==> config.mk <==
export PLATFORM = asap7
export DESIGN_NAME = hamming_secded_dec
export DESIGN_NICKNAME = d
export VERILOG_FILES = /design/src/rtl/hamming_pkg.sv /design/src/rtl/hamming_syndrome.sv /design/src/rtl/hamming_secded_dec.sv
export SDC_FILE = /design/constraint.sdc
export NUM_CORES = 1
export LEC_CHECK = 0
export ABC_AREA = 1
export BUFFER_PORTS_ARGS = -buffer_cell BUFx4_ASAP7_75t_R
export CAP_MARGIN = 20
export CORE_UTILIZATION = 42
export CORNER = WC
export DETAILED_ROUTE_END_ITERATION = 10
export GPL_ROUTABILITY_DRIVEN = 0
export PLACE_DENSITY = 0.72
export SYNTH_ARGS = -nofsm -noshare
export SYNTH_HDL_FRONTEND = slang
export SYNTH_SLANG_ARGS = --single-unit
export TNS_END_PERCENT = 50
==> constraint.sdc <==
# times in ps, capacitances in fF
create_clock -name clk -period 410 [get_ports clk]
set_input_delay 0 -clock clk [delete_from_list [all_inputs] [get_ports clk]]
set_output_delay 0 -clock clk [all_outputs]
set_load 2 [all_outputs]
==> src/rtl/hamming_pkg.sv <==
// Shared types and helpers for the Hamming SECDED family: status codes, parity-width
// calculation and parity/data position mapping.
package hamming_pkg;

  localparam int unsigned MaxCwW = 64;

  typedef enum logic [1:0] {
    StatClean  = 2'd0,
    StatCorr   = 2'd1,
    StatDbl    = 2'd2,
    StatBadpos = 2'd3
  } status_e;

  // Smallest r with 2^r >= data_w + r + 1.
  function automatic int unsigned par_bits(input int unsigned data_w);
    int unsigned r;
    r = 7;
    for (int i = 7; i >= 1; i--) begin
      if ((32'd1 << i) >= data_w + 32'(i) + 32'd1) r = 32'(i);
    end
    return r;
  endfunction

  function automatic logic is_pow2(input int unsigned pos);
    return (pos != 0) && ((pos & (pos - 1)) == 0);
  endfunction

  // Collects the non-power-of-two positions, lowest first, into the low data_w bits.
  function automatic logic [MaxCwW-1:0] extract_data(input logic [MaxCwW-1:0] code,
                                                     input int unsigned data_w);
    logic [MaxCwW-1:0] d;
    int unsigned k;
    d = '0;
    k = 0;
    for (int unsigned pos = 1; pos < MaxCwW; pos++) begin
      if (!is_pow2(pos) && (k < data_w)) begin
        d[k] = code[pos-1];
        k++;
      end
    end
    return d;
  endfunction

endpackage

==> src/rtl/hamming_syndrome.sv <==
// Combinational Hamming syndrome and overall-parity generator for an extended codeword.
module hamming_syndrome
  import hamming_pkg::*;
#(
  parameter int unsigned DATA_W = 4,
  localparam int unsigned PAR_W = par_bits(DATA_W),
  localparam int unsigned CW_W  = DATA_W + PAR_W + 1
) (
  input  logic [CW_W-1:0]  code,
  output logic [PAR_W-1:0] syndrome,
  output logic             op
);

  // The overall-parity bit at the MSB carries no Hamming position.
  always_comb begin
    syndrome = '0;
    for (int unsigned p = 1; p < CW_W; p++) begin
      for (int unsigned j = 0; j < PAR_W; j++) begin
        if (p[j]) syndrome[j] = syndrome[j] ^ code[p-1];
      end
    end
  end

  assign op = ^code;

endmodule

==> src/rtl/hamming_secded_dec.sv <==
// Two-stage streaming Hamming SECDED decoder with saturating error counters.
// Optional sticky uncorrectable-error flag enabled by HAMMING_STICKY_ERR_EN.
module hamming_secded_dec
  import hamming_pkg::*;
#(
  parameter int unsigned DATA_W = 4,
  parameter int unsigned CNT_W  = 16,
  localparam int unsigned PAR_W = par_bits(DATA_W),
  localparam int unsigned CW_W  = DATA_W + PAR_W + 1
) (
  input  logic              clk,
  input  logic              rst_n,
  input  logic              in_valid,
  output logic              in_ready,
  input  logic [CW_W-1:0]   in_code,
  output logic              out_valid,
  input  logic              out_ready,
  output logic [DATA_W-1:0] out_data,
  output logic [PAR_W-1:0]  out_syndrome,
  output logic [1:0]        out_status,
  input  logic              clr_cnt,
  output logic [CNT_W-1:0]  cnt_corr,
  output logic [CNT_W-1:0]  cnt_dbl,
  output logic              err_sticky
);

  logic              s1_valid_q;
  logic [CW_W-1:0]   s1_code_q;
  logic [PAR_W-1:0]  s1_syn_q;
  logic              s1_op_q;

  logic              out_valid_q;
  logic [DATA_W-1:0] out_data_q;
  logic [PAR_W-1:0]  out_syn_q;
  status_e           out_status_q;

  logic [CNT_W-1:0]  cnt_corr_q;
  logic [CNT_W-1:0]  cnt_dbl_q;

  logic [PAR_W-1:0]  syn;
  logic              op;
  logic              s1_ready;
  logic              s2_ready;
  logic              out_fire;
  logic              out_uncorr;

  logic [CW_W-1:0]   corr_code;
  logic [MaxCwW-1:0] code_ext;
  logic [DATA_W-1:0] data_d;
  status_e           status_d;

  hamming_syndrome #(
    .DATA_W(DATA_W)
  ) u_syndrome (
    .code     (in_code),
    .syndrome (syn),
    .op       (op)
  );

  assign s2_ready   = !out_valid_q || out_ready;
  assign s1_ready   = !s1_valid_q || s2_ready;
  assign in_ready   = s1_ready;
  assign out_fire   = out_valid_q && out_ready;
  assign out_uncorr = (out_status_q == StatDbl) || (out_status_q == StatBadpos);

  always_comb begin
    corr_code = s1_code_q;
    status_d  = StatClean;
    if (s1_op_q) begin
      if (s1_syn_q == '0) begin
        status_d = StatCorr;
      end else if (32'(s1_syn_q) < CW_W) begin
        status_d = StatCorr;
        for (int unsigned p = 1; p < CW_W; p++) begin
          if (32'(s1_syn_q) == p) corr_code[p-1] = ~corr_code[p-1];
        end
      end else begin
        status_d = StatBadpos;
      end
    end else if (s1_syn_q != '0) begin
      status_d = StatDbl;
    end
    code_ext            = '0;
    code_ext[CW_W-1:0]  = corr_code;
    data_d              = DATA_W'(extract_data(code_ext, DATA_W));
  end

  always_ff @(posedge clk or negedge rst_n) begin
    if (!rst_n) begin
      s1_valid_q <= 1'b0;
      s1_code_q  <= '0;
      s1_syn_q   <= '0;
      s1_op_q    <= 1'b0;
    end else if (s1_ready) begin
      s1_valid_q <= in_valid;
      if (in_valid) begin
        s1_code_q <= in_code;
        s1_syn_q  <= syn;
        s1_op_q   <= op;
      end
    end
  end

  always_ff @(posedge clk or negedge rst_n) begin
    if (!rst_n) begin
      out_valid_q  <= 1'b0;
      out_data_q   <= '0;
      out_syn_q    <= '0;
      out_status_q <= StatClean;
    end else if (s2_ready) begin
      out_valid_q <= s1_valid_q;
      if (s1_valid_q) begin
        out_data_q   <= data_d;
        out_syn_q    <= s1_syn_q;
        out_status_q <= status_d;
      end
    end
  end

  // A clear wins over a same-cycle handshake; that word goes uncounted.
  always_ff @(posedge clk or negedge rst_n) begin
    if (!rst_n) begin
      cnt_corr_q <= '0;
      cnt_dbl_q  <= '0;
    end else if (clr_cnt) begin
      cnt_corr_q <= '0;
      cnt_dbl_q  <= '0;
    end else if (out_fire) begin
      if ((out_status_q == StatCorr) && (cnt_corr_q != '1)) begin
        cnt_corr_q <= cnt_corr_q + CNT_W'(1);
      end
      if (out_uncorr && (cnt_dbl_q != '1)) begin
        cnt_dbl_q <= cnt_dbl_q + CNT_W'(1);
      end
    end
  end

`ifdef HAMMING_STICKY_ERR_EN
  logic sticky_q;

  always_ff @(posedge clk or negedge rst_n) begin
    if (!rst_n) begin
      sticky_q <= 1'b0;
    end else if (clr_cnt) begin
      sticky_q <= 1'b0;
    end else if (out_fire && out_uncorr) begin
      sticky_q <= 1'b1;
    end
  end

  assign err_sticky = sticky_q;
`else
  assign err_sticky = 1'b0;
`endif

  assign out_valid    = out_valid_q;
  assign out_data     = out_data_q;
  assign out_syndrome = out_syn_q;
  assign out_status   = out_status_q;
  assign cnt_corr     = cnt_corr_q;
  assign cnt_dbl      = cnt_dbl_q;

endmodule
==> results of run 1 <==
## worst max-delay path, delay by kind of cell, from the launching register on
family,cells,cell delay [ps]
compound gates,1,58
xor+xnor,1,42
buf+inv,1,50
flops,1,100
simple gates,4,120
## flip-flops by register name (all words and copies together) (netlist names)
signal / flops
out_syndrome: 3
s1_syn_q: 3
s1_code_q: 4
cnt_dbl: 16
out_valid: 1
s1_op_q: 1
out_status: 2
s1_valid_q: 1
out_data: 4
cnt_corr: 16
## cell families after synthesis
group	after synthesis	share of synthesized area (%)
xor gates and xnor gates	35	10.8
DFF	51	37.3
buffers and inverters	65	6.14
AOI/OAI and AO/OA	57	11.9
and+or+nand+nor	177	33.6
other	2	0.169
## placed cells by master, fill, tap and decap left out
cell type / synthesis / routed
NOR2x2: 5 / 6
BUFx10: 0 / 1
NAND2x2: 14 / 14
BUFx8: 0 / 1
INVx5: 0 / 1
AO22x1: 1 / 1
BUFx2: 6 / 47
XOR2x2: 28 / 28
BUFx3: 0 / 3
AND2x4: 2 / 1
NAND3x1: 7 / 7
AND3x1: 1 / 1
NOR3x1: 2 / 2
OAI21x1: 17 / 17
AOI21x1: 22 / 22
NOR2x1: 61 / 60
INVx3: 1 / 2
INVx1: 55 / 55
XNOR2x2: 7 / 7
TIELOx1: 1 / 1
BUFx4: 0 / 60
TIEHIx1: 1 / 51
DFFASRHQNx1: 51 / 51
OR3x1: 2 / 2
INVx2: 2 / 2
AND4x1: 4 / 4
AND2x6: 0 / 1
AND2x2: 14 / 14
AO21x1: 17 / 17
NAND2x1: 65 / 65
## cell type report
class | instances | share of cell area (%)
clock inverter | 2 | 0.264
sequential | 51 | 29.2
tap | 80 | 3.52
multi-input combinational | 269 | 44.3
inverter | 58 | 3.92
tie | 52 | 3.44
timing repair buffer | 106 | 14.3
clock buffer | 6 | 1.08
## report_power, final
group	switching, mW	internal [mW]
Clock	0.0383	0.0275
Sequential	0.00900	0.0913
Combinational	0.0479	0.0442
## path summary, 6_finish.rpt
kind | slack (ps) | endpoint | cells past startpoint
max reg2reg | 15 | cnt_dbl[0]$_DFFE_PN0P_ | 7
min in group asynchronous | 18 | cnt_corr[3]$_DFFE_PN0P_ | 5
max in group asynchronous | 346 | out_data[3]$_DFFE_PN0P_ | 5
min reg2reg | 84 | out_status[0]$_DFFE_PN0P_ | 1
max | 15 | cnt_dbl[0]$_DFFE_PN0P_ | 7
min | 4 | s1_code_q[4]$_DFFE_PN0P_ | 4
## what timing repair did
item                       CTS  global route
hold buffers                19             0
hold endpoints to repair    70             0
setup endpoints to repair    0             7
setup buffers                0             3
## metal layers
metal	share of wire (%)	track usage (%)
M7	0	0
M3	51	15.1
M6	0	0
M5	2.8	1.88
M2	39	16.0
M4	7.1	2.37
## per-stage QoR
step	setup TNS [ps]	hold slack (ps)
after floorplan	-1.73	-28.2
final	0	3.83
after CTS	0	2.26
after global placement	0	46.4
after detailed placement	0	47.0
after global routing	0	1.30
==> out/qor.csv, run 1 <==
metric,value,unit
status,finished clean,
r2r_start,cnt_dbl[2]$_DFFE_PN0P_,
period_minus_slack,395,ps
wl_per_cell,1.51,um
setup-violations-final,0,
startpoint,cnt_dbl[2]$_DFFE_PN0P_,
fin_cells,624,
die_w,13.1,um
cp_slowest_cell,DFFASRHQNx1,
synthFlopType,DFFASRHQNx1,
skew,5.97,ps
via_per_inst,5.56,
synth_cell_type_count,25,
seqCellArea,19.3,um^2
hpwl,741,um
worstPathRequired,472,ps
crit_type,register to register,
path_cells,NOR2x1 -> NAND2x2 -> NOR2x2 -> AOI21x1 -> BUFx2 -> XOR2x2 -> NOR2x1,
yosysTopAreaCell,DFFASRHQNx1,
grt_max_degree,52,
cp_slowest_stage_delay,100,ps
grt_use_total,7.25,%
clk_path_buf_depth,2,
port_buffers,55,
die_area,172,um^2
first_global_vias,3528,
grt_overflow,0,
crit_path_end_kind,register,
arrival,457,ps
synth_top_cell_area_share,37.3,%
rows,40,
drv_cap,0,
cts_tree,built,
dr.first_iter.drc_count,33,
syn_to_final_growth,27.8,%
synthArstFlopShare,100,%
avgSynthCellArea,0.134,um^2
vias,3472,
drc,0,
max_slew_margin,60.2,%
path_clk_slew,44,ps
start_util,43.3,%
post-place-cells,594,
clk_latency,86,ps
ios,57,
drive_above_1_share,34.6,%
p_leak,772,nW
ir_worst_vdd,2040,uV
synthTopCellsByCount,"NAND2x1, NOR2x1, INVx1",
synthCells,387,
synth_area_leaders,"DFFASRHQNx1, NAND2x1, NOR2x1",
utilization,55.4,%
htreeDepth,2,
timing.final.ws_setup,15.0,ps
drv_slew,0,
cp_common_cell,NOR2x1,
coreArea,120,um^2
hp-class,input pin to register,
cts_inserted_buffers,5,
synth_warnings,1,
m3_length,483,um
ant_nets,0,
cts_num_sinks,51,
die_h,13.1,um
rsz0062_at_grt,no,
wl_m2,367,um
num_antenna_cells,0,
nFillCells,667,
fmax,2530,MHz
tightest_slew,127,ps
ys_seq_area_share,37.3,%
multi_input_area,29.3,um^2
cts_root_buf,BUFx4,
synth_area,51.8,um^2
dp_slack,6.80,ps
wl_m4,67,um
start_kind,register,
min_from,in_code[4],
powerDensity,3910,nW/um^2
finalCritPeriodShare,96.3,%
fin_total_pwr,0.259,mW
grt_pass1_wl,1610,um
dr.pass1.iters,3,
hold_violations,0,
wl,944,um
fin_nets,556,
ys_ff_latch,51,
placed_area,63.5,um^2
path_max_fanout,7,
synthMostInstantiatedCell,NAND2x1,
final_area,66.2,um^2
No activity file was read; power rests on OpenSTA's default activity.
==> run 2, diff against run 1 <==
--- a/config.mk
+++ b/config.mk
@@ -15,5 +15,7 @@
 export PLACE_DENSITY = 0.72
 export SYNTH_ARGS = -nofsm -noshare
 export SYNTH_HDL_FRONTEND = slang
+export SYNTH_HIERARCHICAL = 1
+export SYNTH_MINIMUM_KEEP_SIZE = 0
 export SYNTH_SLANG_ARGS = --single-unit
 export TNS_END_PERCENT = 50
==> run 2 against run 1 <==
Hold slack better by 3.5 ps. Maximum frequency down 0.38%. Utilization about the same. Flip-flop and latch count unchanged. Cell count up 0.80%. Clock power up 19%. Critical endpoint is now cnt_corr[14]$_DFFE_PN0P_.
==> out/qor.csv, run 2 <==
metric,value,unit,change
drc,0,,unchanged
yosysTopAreaCell,DFFASRHQNx1,,
hold_end,cnt_dbl[0]$_DFFE_PN0P_,,
dr.first_iter.drc_count,65,,+97%
finalCritPeriodShare,96.7,%,+0.37 points
wl_m4,60,um,-10%
cp_num_buf_inv,2,,+1
synth_warnings,33,,+32
r2r_start,cnt_corr[1]$_DFFE_PN0P_,,
wl_per_cell,1.49,um,-1.7%
grt_overflow,0,,unchanged
reg2reg_slack,14,ps,-2 ps
synthTopCellsByCount,"NAND2x1, INVx1, NOR2x1",,
synthFlopType,DFFASRHQNx1,,
p_clk_share,29.1,%,+3.7 points
path_clk_slew,44,ps,about the same
wl_m2,363,um,-1.1%
hold_violations,0,,unchanged
powerDensity,4070,nW/um^2,+4.0%
die_h,13.1,um,about the same
p_sw_share,34.3,%,-2.5 points
drive_above_1_share,32.1,%,-2.5 points
cp_slowest_cell,DFFASRHQNx1,,
timing.final.ws_setup,13.5,ps,-1.51 ps
post-place-cells,598,,+0.67%
cts_inserted_buffers,5,,unchanged
cp_slowest_stage_delay,114,ps,+14 ps
avgSynthCellArea,0.132,um^2,-1.4%
start_util,43.4,%,about the same
synth_area,51.8,um^2,about the same
htreeDepth,2,,unchanged
fin_nets,561,,+0.90%
m3_length,485,um,+0.41%
vias,3609,,+3.9%
crit_path_end_kind,register,,
period_minus_slack,396,ps,+1.51 ps
max_slew_margin,55.2,%,-5.0 points
status,finished clean,,
grt_use_total,6.96,%,-0.29 points
ys_ff_latch,51,,unchanged
wl,935,um,-0.95%
syn_to_final_growth,27.6,%,
crit_type,register to register,,
nFillCells,642,,-3.7%
skew,7.09,ps,+1.13 ps
die_w,13.1,um,about the same
cts_tree,built,,
rows,40,,unchanged
intPower,0.176,mW,+8.1%
final_common_cell,NAND2x1,,
synthArstFlopShare,100,%,unchanged
synthCells,393,,+1.6%
cts_root_buf,BUFx4,,
min_path_cells,4,,unchanged
most-common-layout-cells,"NAND2x1, INVx1, BUFx4",,
fin_cells,629,,+0.80%
seqCellArea,19.3,um^2,unchanged
clk_path_buf_depth,2,,unchanged
final_area,66.2,um^2,about the same
p_leak,760,nW,-1.6%
combPwrFrac,33.8,%,-2.0 points
drv_cap,0,,unchanged
crit_family,simple AND/OR/NAND/NOR gates,,
cts_num_sinks,51,,unchanged
die_area,172,um^2,about the same
ir_worst_vdd,1820,uV,-11%
dr.pass1.iters,4,,+1
path_cells,NOR2x2 -> BUFx2 -> NAND2x1 -> NOR2x1 -> INVx1 -> NOR2x1 -> NOR2x1 -> NAND2x1 -> NAND2x2,,
synthMostInstantiatedCell,NAND2x1,,
drv_slew,0,,unchanged
grt_pass1_wl,1620,um,+0.43%
multi_input_area,28.6,um^2,-2.4%
num_antenna_cells,0,,unchanged
placed_area,63.3,um^2,-0.41%
cp_common_cell,NOR2x1,,
ios,57,,unchanged
start_kind,register,,
arrival,461,ps,+5 ps
timing.rr.end,cnt_corr[14]$_DFFE_PN0P_,,
fin_total_pwr,0.269,mW,+3.9%
tightest_slew,143,ps,+16.0 ps
ys_seq_area_share,37.3,%,about the same
synth_cell_type_count,27,,+8.0%
utilization,55.4,%,about the same
dp_slack,10.1,ps,+3.30 ps
min_from,clr_cnt,,
hpwl,746,um,+0.66%
path_max_fanout,4,,-3
worstPathRequired,475,ps,+3 ps
port_buffers,55,,unchanged
synth_area_leaders,"DFFASRHQNx1, NAND2x1, NOR2x1",,
hp-class,input pin to register,,
ant_nets,0,,unchanged
synth_top_cell_area_share,37.3,%,about the same
first_global_vias,3561,,+0.94%
clk_latency,86,ps,about the same
setup-violations-final,0,,unchanged
seqPwrFrac,37.0,%,-1.8 points
reg2regPathDepth,9,,+2
p_sw,0.0922,mW,-3.2%
grt_max_degree,52,,unchanged
via_per_inst,5.74,,+3.1%
fmax,2520,MHz,-0.38%
coreArea,120,um^2,unchanged
run 2: cell families (layout without fill, tap and decap cells):
kind of cell / after synthesis / count (layout) / synth area share (%)
flops: 51 / 51 / 37.3
xor+xnor: 30 / 30 / 9.36
buf+inv: 74 / 180 / 7.40
simple gates: 172 / 172 / 32.6
other cells: 2 / 52 / 0.169
compound gates: 64 / 64 / 13.1
run 2: area by class of cell:
| cell class | instances | share of cell area (%) |
|---|---|---|
| clock buffers | 8 | 1.70 |
| inverters | 63 | 4.19 |
| multi-input cells | 266 | 43.2 |
| flip-flops and latches | 51 | 29.2 |
| well taps | 80 | 3.53 |
| tie cells | 52 | 3.44 |
| repair buffers | 109 | 14.7 |
run 2: how the worst max path moves through the flow:
stage | startpoint | end | slack [ps] | cells after the start
5_1_grt | cnt_corr[1]$_DFFE_PN0P_ | cnt_corr[14]$_DFFE_PN0P_ | -0.4 | 9
6_report | cnt_corr[1]$_DFFE_PN0P_ | cnt_corr[14]$_DFFE_PN0P_ | 14 | 9
2_1_floorplan | cnt_corr[0]$_DFFE_PN0P_ | cnt_corr[10]$_DFFE_PN0P_ | 7 | 8
3_5_place_dp | cnt_corr[1]$_DFFE_PN0P_ | cnt_corr[14]$_DFFE_PN0P_ | 10 | 9
3_3_place_gp | cnt_corr[1]$_DFFE_PN0P_ | cnt_corr[14]$_DFFE_PN0P_ | 19 | 9
4_1_cts | cnt_corr[1]$_DFFE_PN0P_ | cnt_corr[14]$_DFFE_PN0P_ | 11 | 9
run 2: tightest hold or removal path, stage by stage:
cell	delay (ps)
BUFx2	19
BUFx2	23
BUFx4	49
NOR2x1	27
run 2: repair_timing:
item,in CTS,in global routing
setup buffers,0,1
setup endpoints to repair,0,2
hold buffers,20,2
hold endpoints to repair,73,2
run 2: power groups by stage:
stage	Clock (mW)	Sequential [mW]	Combinational, mW
finish	0.0784	0.0997	0.0910
global route	0.0837	0.100	0.0959
CTS	0.0793	0.0999	0.0913
detailed placement	0	0.102	0.0883
global placement	0	0.102	0.0877
floorplan	0	0.102	0.0633
run 2: per-stage QoR:
step | hold slack (ps) | setup TNS [ps]
6_report | 7.30 | 0
3_3_place_gp | 49.5 | 0
5_1_grt | 3.68 | -0.406
3_5_place_dp | 49.7 | 0
4_1_cts | 0.842 | 0
2_1_floorplan | -28.2 | 0
run 2: per-layer routing:
metal | GRT usage [%] | vias to the layer above | part of all wire, %
M1 | - | 1448 | -
M2 | 15.6 | 1981 | 39
M4 | 1.74 | 33 | 6.4
M6 | 0 | 0 | 0
M3 | 14.3 | 147 | 52
M7 | 0 | - | 0
M5 | 2.31 | 0 | 2.7
